**config.mk**
```make
export PLATFORM = ihp-sg13g2
export DESIGN_NAME = mips_bus_arbiter
export DESIGN_NICKNAME = d
export VERILOG_FILES = /design/src/rtl/mips_bus_pkg.sv /design/src/rtl/mips_bus_read_tracker.sv /design/src/rtl/mips_bus_arbiter.sv
export SDC_FILE = /design/constraint.sdc
export NUM_CORES = 1
export LEC_CHECK = 0
export ABC_AREA = 1
export CAP_MARGIN = 20
export CORE_MARGIN = 20
export CORE_UTILIZATION = 55
export CTS_CLUSTER_DIAMETER = 30
export CTS_CLUSTER_SIZE = 4
export DETAILED_ROUTE_END_ITERATION = 8
export DONT_BUFFER_PORTS = 1
export GPL_TIMING_DRIVEN = 1
export PLACE_DENSITY_LB_ADDON = 0.05
export SYNTH_ARGS = -nofsm -noshare
export SYNTH_HDL_FRONTEND = slang
export SYNTH_HIERARCHICAL = 1
export SYNTH_SLANG_ARGS = --single-unit
```
**constraint.sdc**
```tcl
create_clock -name clk -period 1.1 [get_ports clk]
set_input_delay 0 -clock clk [delete_from_list [all_inputs] [get_ports clk]]
set_output_delay 0 -clock clk [all_outputs]
set_load 0.01 [all_outputs]
```
**src/rtl/mips_bus_pkg.sv**
```systemverilog
// mips_bus_pkg: shared types, bus widths and the round-robin pick rule for the MIPS bus arbiter
package mips_bus_pkg;
    localparam int BUS_AW  = 32;
    localparam int BUS_DW  = 32;
    localparam int BUS_BEW = 4;
    typedef enum logic [1:0] {IDLE, GNT0, GNT1} arb_state_t;
    typedef logic owner_t;
    localparam owner_t M0 = 1'b0;
    localparam owner_t M1 = 1'b1;
    // On a tie the master that was not granted last wins
    function automatic arb_state_t pick(input logic r0, input logic r1, input owner_t last);
        return (r0 && r1) ? ((last == M0) ? GNT1 : GNT0) : r0 ? GNT0 : r1 ? GNT1 : IDLE;
    endfunction
endpackage

```
**src/rtl/mips_bus_read_tracker.sv**
```systemverilog
// mips_bus_read_tracker: fixed-latency shift register remembering which master owns each in-flight read
module mips_bus_read_tracker
    import mips_bus_pkg::*;
#(
    parameter int DEPTH = 1
) (
    input  logic   clk,
    input  logic   reset,
    input  logic   push_valid,
    input  owner_t push_owner,
    output logic   tail_valid,
    output owner_t tail_owner
);
    logic [DEPTH-1:0] valid;
    logic [DEPTH-1:0] own;
    // Shift one entry per cycle; writes and idle cycles push an invalid slot
    always_ff @(posedge clk) begin
        if (reset) begin
            valid <= '0;
            own   <= '0;
        end else begin
            valid[0] <= push_valid;
            own[0]   <= push_owner;
            for (int i = 1; i < DEPTH; i++) begin
                valid[i] <= valid[i-1];
                own[i]   <= own[i-1];
            end
        end
    end
    assign tail_valid = valid[DEPTH-1];
    assign tail_owner = own[DEPTH-1];
endmodule

```
**src/rtl/mips_bus_arbiter.sv**
```systemverilog
// mips_bus_arbiter: round-robin, transaction-granular sharing of one Avalon-style bus between fetch and data ports
module mips_bus_arbiter
    import mips_bus_pkg::*;
#(
    parameter int READ_LATENCY   = 1,
    parameter int TIMEOUT_CYCLES = 0
) (
    input  logic               clk,
    input  logic               reset,
    input  logic [BUS_AW-1:0]  m0_address,
    input  logic               m0_read,
    input  logic               m0_write,
    input  logic [BUS_DW-1:0]  m0_writedata,
    input  logic [BUS_BEW-1:0] m0_byteenable,
    output logic               m0_waitrequest,
    output logic [BUS_DW-1:0]  m0_readdata,
    output logic               m0_rdvalid,
    input  logic [BUS_AW-1:0]  m1_address,
    input  logic               m1_read,
    input  logic               m1_write,
    input  logic [BUS_DW-1:0]  m1_writedata,
    input  logic [BUS_BEW-1:0] m1_byteenable,
    output logic               m1_waitrequest,
    output logic [BUS_DW-1:0]  m1_readdata,
    output logic               m1_rdvalid,
    output logic [BUS_AW-1:0]  s_address,
    output logic               s_read,
    output logic               s_write,
    output logic [BUS_DW-1:0]  s_writedata,
    output logic [BUS_BEW-1:0] s_byteenable,
    input  logic               s_waitrequest,
    input  logic [BUS_DW-1:0]  s_readdata,
    output logic               bus_error
);
    localparam logic [31:0] TO = 32'(TIMEOUT_CYCLES);
    arb_state_t  state, state_nx;
    owner_t      last_grant, gnt, tail_owner;
    logic        sel0, sel1, req0, req1, req_g, accept, stall, tail_valid;
    logic [31:0] stall_cnt;

    assign req0   = m0_read | m0_write;
    assign req1   = m1_read | m1_write;
    assign sel0   = !reset && state == GNT0;
    assign sel1   = !reset && state == GNT1;
    assign gnt    = (state == GNT1) ? M1 : M0;
    assign req_g  = sel0 ? req0 : sel1 & req1;
    assign accept = req_g & ~s_waitrequest;
    assign stall  = req_g & s_waitrequest;

    // Route the granted master onto the slave bus; reset drops strobes in the same cycle
    always_comb begin
        s_address      = sel0 ? m0_address    : sel1 ? m1_address    : '0;
        s_read         = sel0 ? m0_read       : sel1 & m1_read;
        s_write        = sel0 ? m0_write      : sel1 & m1_write;
        s_writedata    = sel0 ? m0_writedata  : sel1 ? m1_writedata  : '0;
        s_byteenable   = sel0 ? m0_byteenable : sel1 ? m1_byteenable : '0;
        m0_waitrequest = sel0 ? s_waitrequest : 1'b1;
        m1_waitrequest = sel1 ? s_waitrequest : 1'b1;
    end

    // Next grant: arbitrate from IDLE, chain back-to-back on acceptance, abandon a dropped request
    always_comb begin
        state_nx = (state == IDLE) ? pick(req0, req1, last_grant)
                 : !req_g          ? IDLE
                 : accept          ? pick(req0, req1, gnt)
                 :                   state;
    end

    // Grant register, round-robin pointer and stall watchdog
    always_ff @(posedge clk) begin
        if (reset) begin
            state      <= IDLE;
            last_grant <= M1;
            stall_cnt  <= '0;
            bus_error  <= 1'b0;
        end else begin
            state     <= state_nx;
            if (accept) last_grant <= gnt;
            stall_cnt <= stall ? ((stall_cnt < TO) ? stall_cnt + 32'd1 : stall_cnt) : '0;
            if (TIMEOUT_CYCLES != 0 && stall && stall_cnt + 32'd1 == TO) bus_error <= 1'b1;
        end
    end

    mips_bus_read_tracker #(.DEPTH(READ_LATENCY)) u_tracker (
        .clk        (clk),
        .reset      (reset),
        .push_valid (accept & s_read),
        .push_owner (gnt),
        .tail_valid (tail_valid),
        .tail_owner (tail_owner)
    );

    assign m0_rdvalid  = !reset && tail_valid && tail_owner == M0;
    assign m1_rdvalid  = !reset && tail_valid && tail_owner == M1;
    assign m0_readdata = m0_rdvalid ? s_readdata : '0;
    assign m1_readdata = m1_rdvalid ? s_readdata : '0;
endmodule

```
==> flow_metrics.env, run 1 <==
export IMPL_io_buffer_count=0
export IMPL_grtUsagemetal2_pct=31.8
export IMPL_cts_buffer_depth=2
export IMPL_fill_cells=337
export IMPL_slew_headroom_pct=90.5
export IMPL_die_w_um=115
export IMPL_grt_pass1_vias=2112
export IMPL_critPathRequiredTime_ps=1140
export IMPL_final_common_cell="inv_1"
export IMPL_endpoint_kind="register"
export IMPL_grt_overflow=0
export IMPL_numCtsBuffers=3
export IMPL_status="completed"
export IMPL_routabilityCongestion=0.744
export IMPL_yosysUniqueCellTypes=22
export IMPL_vias=2440
export IMPL_grt_pass1_wl_mm=18.0
export IMPL_start_kind="register"
export IMPL_cp_max_fo=3
export IMPL_worst_ir_drop_vdd_mv=4.68
export IMPL_max_freq_mhz=945
export IMPL_crit_slowest_cell="dlygate4sd3_1"
export IMPL_place_ws_ps=22.9
export IMPL_cp_slowest_stage_delay_ps=360
export IMPL_clockRootBuffer="buf_4"
export IMPL_num_rows=19
export IMPL_hold_violations=0
export IMPL_taps=0
export IMPL_critPathLaunch="state[0]"
export IMPL_finalHoldWorstSlack_ps=2.12
export IMPL_cap_violations=0
export IMPL_final_cell_mix="inv_1, nand2_1, o21ai_1"
export IMPL_yosys_most_used_dff="dfrbpq_1"
export IMPL_cts_sinks=5
export IMPL_power_leakage_nw=131
export IMPL_synth_top_cells_by_area="o21ai_1, inv_1, nand2_1"
export IMPL_first_pass_iters=4
export IMPL_ys_warn_count=4
export IMPL_critical_path_cell_chain="inv_2 > nand2_2 > buf_1 > buf_1 > inv_2 > inv_2 > nor2_2 > dlygate4sd3_1"
export IMPL_drc_errors=0
export IMPL_fin_nets=599
export IMPL_hold_start="s_waitrequest"
export IMPL_critPathMostFrequentCell="inv_2"
export IMPL_grt_start_max_net_pins=9
export IMPL_crit_type="reg -> reg"
export IMPL_arrival_ps=1100
export IMPL_synth_top_cell_area_share_pct=20.3
export IMPL_slew_violations=0
export IMPL_grt_busiest_layer="Metal2"
export IMPL_holdCritPathClass="in -> reg"
export IMPL_place_inst=406
export IMPL_skew_ps=3.53
export IMPL_wl_per_cell_um=33.5
export IMPL_drv_fanout=0
export IMPL_die_area_mm2=0.0132
export IMPL_drtIter0Drc=141
export IMPL_ys_seq_area_share_pct=7.95
export IMPL_die_y_um=115
export IMPL_finalSetupViolations=0
export IMPL_holdPathStages=3
export IMPL_core_area_mm2=0.00534
export IMPL_stdcell_count=423
export IMPL_synth_cells=389
export IMPL_postLayoutCoreUtil_pct=63.8
export IMPL_start_util_pct=57.7
export IMPL_power_density_mw_per_mm2=398
export IMPL_drive_gt1_share_pct=8.75
export IMPL_syn_to_final_growth_pct=10.7
export IMPL_cts_max_level=1
export IMPL_post_dp_hpwl_mm=12.9
export IMPL_finalCritPeriodShare_pct=96.3
export IMPL_ant_nets=0
export IMPL_cts_tree="built"
export IMPL_antennaDiodeCount=0
export IMPL_path_clk_slew_ps=30
export IMPL_clock_latency_ps=160
export IMPL_netlist_area_mm2=0.00308
export IMPL_worst_r2r_cell_count=8
export IMPL_antenna_found_initial=0
export IMPL_use_metal4_pct=0
export IMPL_viasPerCell=5.77
export IMPL_routed_wl_mm=14.2
export IMPL_worst_pin_slew_ps=239
export IMPL_syn_area_per_cell_um2=7.92
export IMPL_reg2reg_from="state[0]"
export IMPL_synth_seq_cells=5
export IMPL_grt_util_metal3_pct=22.8
export IMPL_ios=314
export IMPL_track_usage_pct=13.4
export IMPL_synth_top_cell_by_area="o21ai_1"
export IMPL_min_period_ps=1060
export IMPL_setup_slack_ps=41.2
[Yosys cell counts (2+ instances only)]
master    count
nand3_1       5
buf_2         7
buf_8         2
nor2_2        6
dfrbpq_1      5
nand2_1      82
buf_1        12
buf_4         2
inv_2         4
tiehi         2
o21ai_1      69
inv_1       111
nor2_1       69
a22oi_1       2
nor3_1        2
a21oi_1       2
nand2_2       2
[area by class of cell]
| type | count | area [um2] | share of cell area [%] |
|---|---|---|---|
| Multi-Input combinational cell | 242 | 1950 | 57.1 |
| Inverter | 116 | 646 | 18.9 |
| Timing Repair Buffer | 50 | 481 | 14.1 |
| Sequential cell | 5 | 245 | 7.18 |
| Clock buffer | 3 | 43.5 | 1.28 |
| Tie cell | 6 | 43.5 | 1.28 |
| Clock inverter | 1 | 5.44 | 0.160 |
[routing by layer]
metal	vias up	part of all wire, %	wire length (um)
Metal4	2	6.4	900
Metal5	-	0.0071	1
Metal2	1104	44	6220
Metal1	1178	-	-
Metal3	156	50	7050
[worst max-delay path, delay by kind of cell, from the launching register on]
| family | cells | cell delay, ps |
|---|---|---|
| DFF | 1 | 180 |
| and+or+nand+nor | 2 | 100 |
| buffers and inverters | 6 | 660 |
[flip-flops by register name, summed over array words and instances, names as in the netlist]
register / cells
last_grant: 1
state: 2
u_tracker/tail_valid: 1
u_tracker/tail_owner: 1
[worst paths after layout]
kind                               end  slack [ps]
setup / recovery  u_tracker/tail_owner          40
hold / removal                state[0]           2
setup reg to reg  u_tracker/tail_owner          40
hold reg to reg             last_grant         340
[cells by family after synthesis]
logic type / synth area share (%)
other cells: 0.707
buf+inv: 28.3
compound gates: 21.6
flops: 7.95
simple gates: 41.5
[report_power, final]
group / total (mW) / internal, mW / switching (mW)
clock: 0.155 / 0.102 / 0.0533
combinational: 0.895 / 0.286 / 0.608
sequential: 0.307 / 0.292 / 0.0146
[stage by stage]
| step | total power [mW] | area (um2) | setup TNS (ps) |
|---|---|---|---|
| after floorplan | 0.924 | 3100 | 0 |
| after global placement | 1.09 | 3150 | 0 |
| after detailed placement | 1.10 | 3160 | 0 |
| after CTS | 1.28 | 3300 | 0 |
| after global routing | 1.46 | 3410 | -67.6 |
| final | 1.36 | 3410 | 0 |
[timing repair]
item,in CTS,in global routing
setup buffers,2,7
hold buffers,4,0
pin swaps,1,9
hold endpoints to repair,5,0
resized for setup,4,18
setup endpoints to repair,52,52
(Power assumes the default switching activity.)
==> inputs of run 2 (changes only) <==
==> constraint.sdc (replaced) <==
create_clock -name clk -period 1 [get_ports clk]
set_input_delay 0 -clock clk [delete_from_list [all_inputs] [get_ports clk]]
set_output_delay 0 -clock clk [all_outputs]
set_load 0.01 [all_outputs]
==> flow_metrics.env, run 2 (synthesis gave the netlist of run 1 again) <==
export IMPL_cts_tree="built"
export IMPL_die_w_um=115
export IMPL_critical_path_cell_chain="inv_4 > nand3_1 > buf_2 > buf_8 > buf_16 > buf_1 > o21ai_1"
export IMPL_die_area_mm2=0.0132
export IMPL_largest_reg_flops=2
export IMPL_core_area_mm2=0.00534
export IMPL_slew_violations=0
export IMPL_fill_cells=307
export IMPL_worst_r2r_cell_count=9
export IMPL_endpoint_kind="output pin"
export IMPL_antennaDiodeCount=0
export IMPL_finalHoldWorstSlack_ps=28.2
export IMPL_drv_fanout=0
export IMPL_final_common_cell="inv_1"
export IMPL_viasPerCell=5.68
export IMPL_place_inst=407
export IMPL_worst_ir_drop_vdd_mv=10.3
export IMPL_holdPathStages=5
export IMPL_power_mw=1.59
export IMPL_power_leakage_nw=129
export IMPL_wl_metal4_um=487
export IMPL_final_cell_mix="inv_1, nand2_1, o21ai_1"
export IMPL_routabilityCongestion=0.737
export IMPL_stdcell_count=424
export IMPL_start_kind="register"
export IMPL_cp_max_fo=6
export IMPL_vias=2407
export IMPL_setup_slack_ps=-69.4
export IMPL_crit_type="reg -> out"
export IMPL_syn_to_final_growth_pct=15.1
export IMPL_grt_setup_unrepaired="yes"
export IMPL_cts_buffer_depth=2
export IMPL_fin_nets=600
export IMPL_cts_sinks=5
export IMPL_worst_pin_slew_ps=265
export IMPL_clock_latency_ps=160
export IMPL_antenna_found_initial=0
export IMPL_cp_slowest_stage_delay_ps=200
export IMPL_min_period_ps=1070
export IMPL_metal3_length_mm=6.93
export IMPL_grt_overflow=0
export IMPL_arrival_ps=1070
export IMPL_numCtsBuffers=3
export IMPL_die_y_um=115
export IMPL_routed_wl_mm=14.0
export IMPL_critPathRequiredTime_ps=1000
export IMPL_ant_nets=0
export IMPL_ios=314
export IMPL_path_delay_family="buffers and inverters"
export IMPL_grt_pass1_vias=2136
export IMPL_cap_violations=0
export IMPL_path_buf_inv=5
export IMPL_slew_headroom_pct=89.4
export IMPL_grt_pass1_wl_mm=18.0
export IMPL_violations="negative setup slack"
export IMPL_first_pass_iters=4
export IMPL_hold_violations=0
export IMPL_skew_ps=1.88
export IMPL_max_freq_mhz=935
export IMPL_wl_metal2_mm=6.55
export IMPL_cts_max_level=1
export IMPL_worst_path_stages=7
export IMPL_drtIter0Drc=150
export IMPL_holdCritPathClass="in -> reg"
export IMPL_grt_start_max_net_pins=9
export IMPL_track_usage_pct=13.3
export IMPL_power_density_mw_per_mm2=447
export IMPL_start_util_pct=57.7
export IMPL_io_buffer_count=0
export IMPL_drive_gt1_share_pct=9.67
export IMPL_wl_per_cell_um=33.0
export IMPL_path_clk_slew_ps=30
export IMPL_crit_slowest_cell="dfrbpq_2"
export IMPL_post_dp_hpwl_mm=12.9
export IMPL_clockRootBuffer="buf_4"
export IMPL_largest_register="state"
export IMPL_status="finished with violations"
export IMPL_drc_errors=0
export IMPL_place_ws_ps=26.4
export IMPL_num_rows=19
export IMPL_finalSetupViolations=44
export IMPL_finalCritPeriodShare_pct=107
export IMPL_taps=0
run 2: cell types whose count changed in the layout (fill, tap and decap cells not counted), moves of 2 or more:
cell	change
buf_16	+2
buf_2	-2
buf_4	-3
buf_8	+4
inv_2	-2
nor3_1	-2
nor3_2	+2
run 2: tightest hold or removal path: stages:
cell     delay [ps]
inv_4            20
nand2_1          30
a21oi_1          30
nand2_1          30
nand2_1          40
run 2: layout make-up:
class	count	area, um2	area share [%]
clock buffer	3	43.5	1.23
timing repair buffer	51	595	16.8
clock inverter	1	5.44	0.153
multi-input combinational	242	1960	55.4
sequential	5	247	6.96
tie	6	43.5	1.23
inverter	116	648	18.3
run 2: final timing paths:
path | start | to | slack, ps
worst max register to register | state[1] | state[1] | 0
worst min-delay path | reset | state[0] | 30
worst max-delay path | state[1] | s_address[26] | -70
worst min register to register | last_grant | last_grant | 330
run 2: layer usage:
| metal | GRT usage (%) | vias up | part of all wire, % |
|---|---|---|---|
| Metal1 | - | 1178 | - |
| Metal2 | 32.2 | 1111 | 47 |
| Metal4 | 0 | 2 | 3.5 |
| Metal3 | 22.1 | 116 | 50 |
| Metal5 | 0 | - | 0.064 |
run 2: where the power goes:
group	switching, mW	total, mW	internal (mW)
Sequential	0.0193	0.343	0.324
Clock	0.0573	0.170	0.112
Combinational	0.683	1.07	0.391
run 2: metrics by stage:
stage	TNS, ps	util [%]	area [um2]
final	-1140	66.4	3550
after CTS	-35.4	63.7	3400
after detailed placement	0	59.8	3200
after global routing	-5150	66.4	3550
after floorplan	0	-	3100
after global placement	0	59.8	3200
run 2: what timing repair did:
item	in CTS	in global routing
resized for setup	16	16
hold buffers	3	0
pin swaps	5	10
endpoints found under the hold margin	5	0
endpoints found under the setup margin	65	69
setup buffers	6	7
cloned	0	0
==> inputs of run 3 (changes only) <==
--- a/config.mk
+++ b/config.mk
@@ -14,6 +14,7 @@
 export DETAILED_ROUTE_END_ITERATION = 8
 export DONT_BUFFER_PORTS = 1
 export GPL_TIMING_DRIVEN = 1
+export HOLD_SLACK_MARGIN = 0.12
 export PLACE_DENSITY_LB_ADDON = 0.05
 export SYNTH_ARGS = -nofsm -noshare
 export SYNTH_HDL_FRONTEND = slang
==> flow_metrics.env, run 3 (synthesis gave the netlist of run 1 again) <==
export IMPL_wl_per_cell_um=37.0
export IMPL_antennaDiodeCount=0
export IMPL_wl_metal2_mm=7.39
export IMPL_largest_reg_flops=2
export IMPL_clock_latency_ps=160
export IMPL_vias=2949
export IMPL_routed_wl_mm=17.6
export IMPL_tns_ps=-1240
export IMPL_die_y_um=115
export IMPL_routabilityCongestion=0.737
export IMPL_power_internal_uw=969
export IMPL_p_clk_share_pct=9.4
export IMPL_max_freq_mhz=936
export IMPL_critPathRequiredTime_ps=1000
export IMPL_grt_start_max_net_pins=9
export IMPL_place_ws_ps=26.4
export IMPL_drv_fanout=0
export IMPL_start_kind="register"
export IMPL_die_area_mm2=0.0132
export IMPL_io_buffer_count=0
export IMPL_finalCritPeriodShare_pct=107
export IMPL_final_cell_mix="inv_1, nand2_1, o21ai_1"
export IMPL_power_leakage_nw=101
export IMPL_cts_sinks=5
export IMPL_worst_ir_drop_vdd_mv=7.60
export IMPL_path_clk_slew_ps=30
export IMPL_switching_power_uw=839
export IMPL_dr_max_layer_used="Metal5"
export IMPL_cp_max_fo=5
export IMPL_final_common_cell="inv_1"
export IMPL_first_pass_iters=5
export IMPL_start_util_pct=57.7
export IMPL_drive_gt1_share_pct=14.8
export IMPL_violations="negative setup slack"
export IMPL_fin_area_mm2=0.00449
export IMPL_crit_type="reg -> out"
export IMPL_power_density_mw_per_mm2=403
export IMPL_dpl_cell_area_mm2=0.00320
export IMPL_swShare_pct=46.4
export IMPL_post_dp_hpwl_mm=12.9
export IMPL_core_area_mm2=0.00534
export IMPL_cap_violations=0
export IMPL_taps=0
export IMPL_slew_violations=0
export IMPL_track_usage_pct=16.5
export IMPL_slew_headroom_pct=90.1
export IMPL_setup_slack_ps=-68.5
export IMPL_cts_tree="built"
export IMPL_grt_setup_unrepaired="yes"
export IMPL_grt_pass1_vias=2534
export IMPL_endpoint_kind="output pin"
export IMPL_drc_errors=0
export IMPL_arrival_ps=1070
export IMPL_finalSetupViolations=51
export IMPL_ant_nets=0
export IMPL_worst_pin_slew_ps=247
export IMPL_ios=314
export IMPL_metal3_length_mm=8.04
export IMPL_wl_metal4_mm=2.06
export IMPL_grt_overflow=0
export IMPL_cts_buffer_depth=2
export IMPL_drtIter0Drc=238
export IMPL_grt_pass1_wl_mm=22.2
export IMPL_pwr_share_comb_pct=71.4
export IMPL_fin_nets=650
export IMPL_num_rows=19
export IMPL_antenna_found_initial=0
export IMPL_viasPerCell=6.22
export IMPL_holdCritPathClass="in -> out"
export IMPL_min_period_ps=1070
export IMPL_numCtsBuffers=3
export IMPL_hold_violations=0
export IMPL_seq_power_share_pct=19.2
export IMPL_clockRootBuffer="buf_4"
export IMPL_status="finished with violations"
export IMPL_die_w_um=115
export IMPL_largest_register="state"
export IMPL_skew_ps=3.51
export IMPL_syn_to_final_growth_pct=45.7
export IMPL_cts_max_level=1
## run 3: path summary, 6_finish.rpt
path                                        from         endpoint  slack, ps  cells past startpoint
worst max-delay path                    state[1]    s_address[21]        -70                      7
worst min-delay path            m1_writedata[30]  s_writedata[30]        110                      2
worst max register to register          state[1]         state[1]        -30                      9
worst min register to register        last_grant       last_grant        340                      2
## run 3: critical path, stage by stage, from the launching register on
cell,delay (ps)
dfrbpq_2,200
inv_4,30
nand3_1,140
buf_2,120
buf_8,80
buf_16,70
buf_4,70
o21ai_1,190
## run 3: per-stage QoR
step / std cells / util, % / hold WS, ps / power, mW
floorplan: 392 / - / 53.6 / 1.02
global placement: 407 / 59.8 / 57.3 / 1.22
detailed placement: 407 / 59.8 / 57.6 / 1.23
CTS: 470 / 79.0 / 120 / 1.61
global route: 474 / 84.0 / 126 / 1.91
finish: 474 / 84.0 / 114 / 1.81
## run 3: what timing repair did
action,4_1_cts,5_1_grt
hold endpoints to repair,84,0
setup buffers,6,7
hold buffers,53,0
pin swaps,5,12
setup endpoints to repair,65,96
resized for setup,16,47
## run 3: routing by layer
layer	up-vias	global-route usage, %
Metal1	1280	-
Metal2	1384	39.1
Metal5	-	0
Metal3	279	26.0
Metal4	6	2.91
## run 3: final cells by class
class | instances | area [um2]
clock buffer | 3 | 43.5
tie | 6 | 43.5
sequential | 5 | 249
multi-input combinational | 242 | 2040
clock inverter | 1 | 5.44
fill | 199 | 855
timing repair buffer | 101 | 1460
inverter | 116 | 648
## run 3: power by group through the flow
stage | registers, mW | clock network (mW) | logic [mW]
floorplan | 0.337 | 0 | 0.680
global placement | 0.341 | 0 | 0.881
detailed placement | 0.341 | 0 | 0.887
CTS | 0.341 | 0.173 | 1.09
global route | 0.348 | 0.179 | 1.39
finish | 0.346 | 0.171 | 1.29
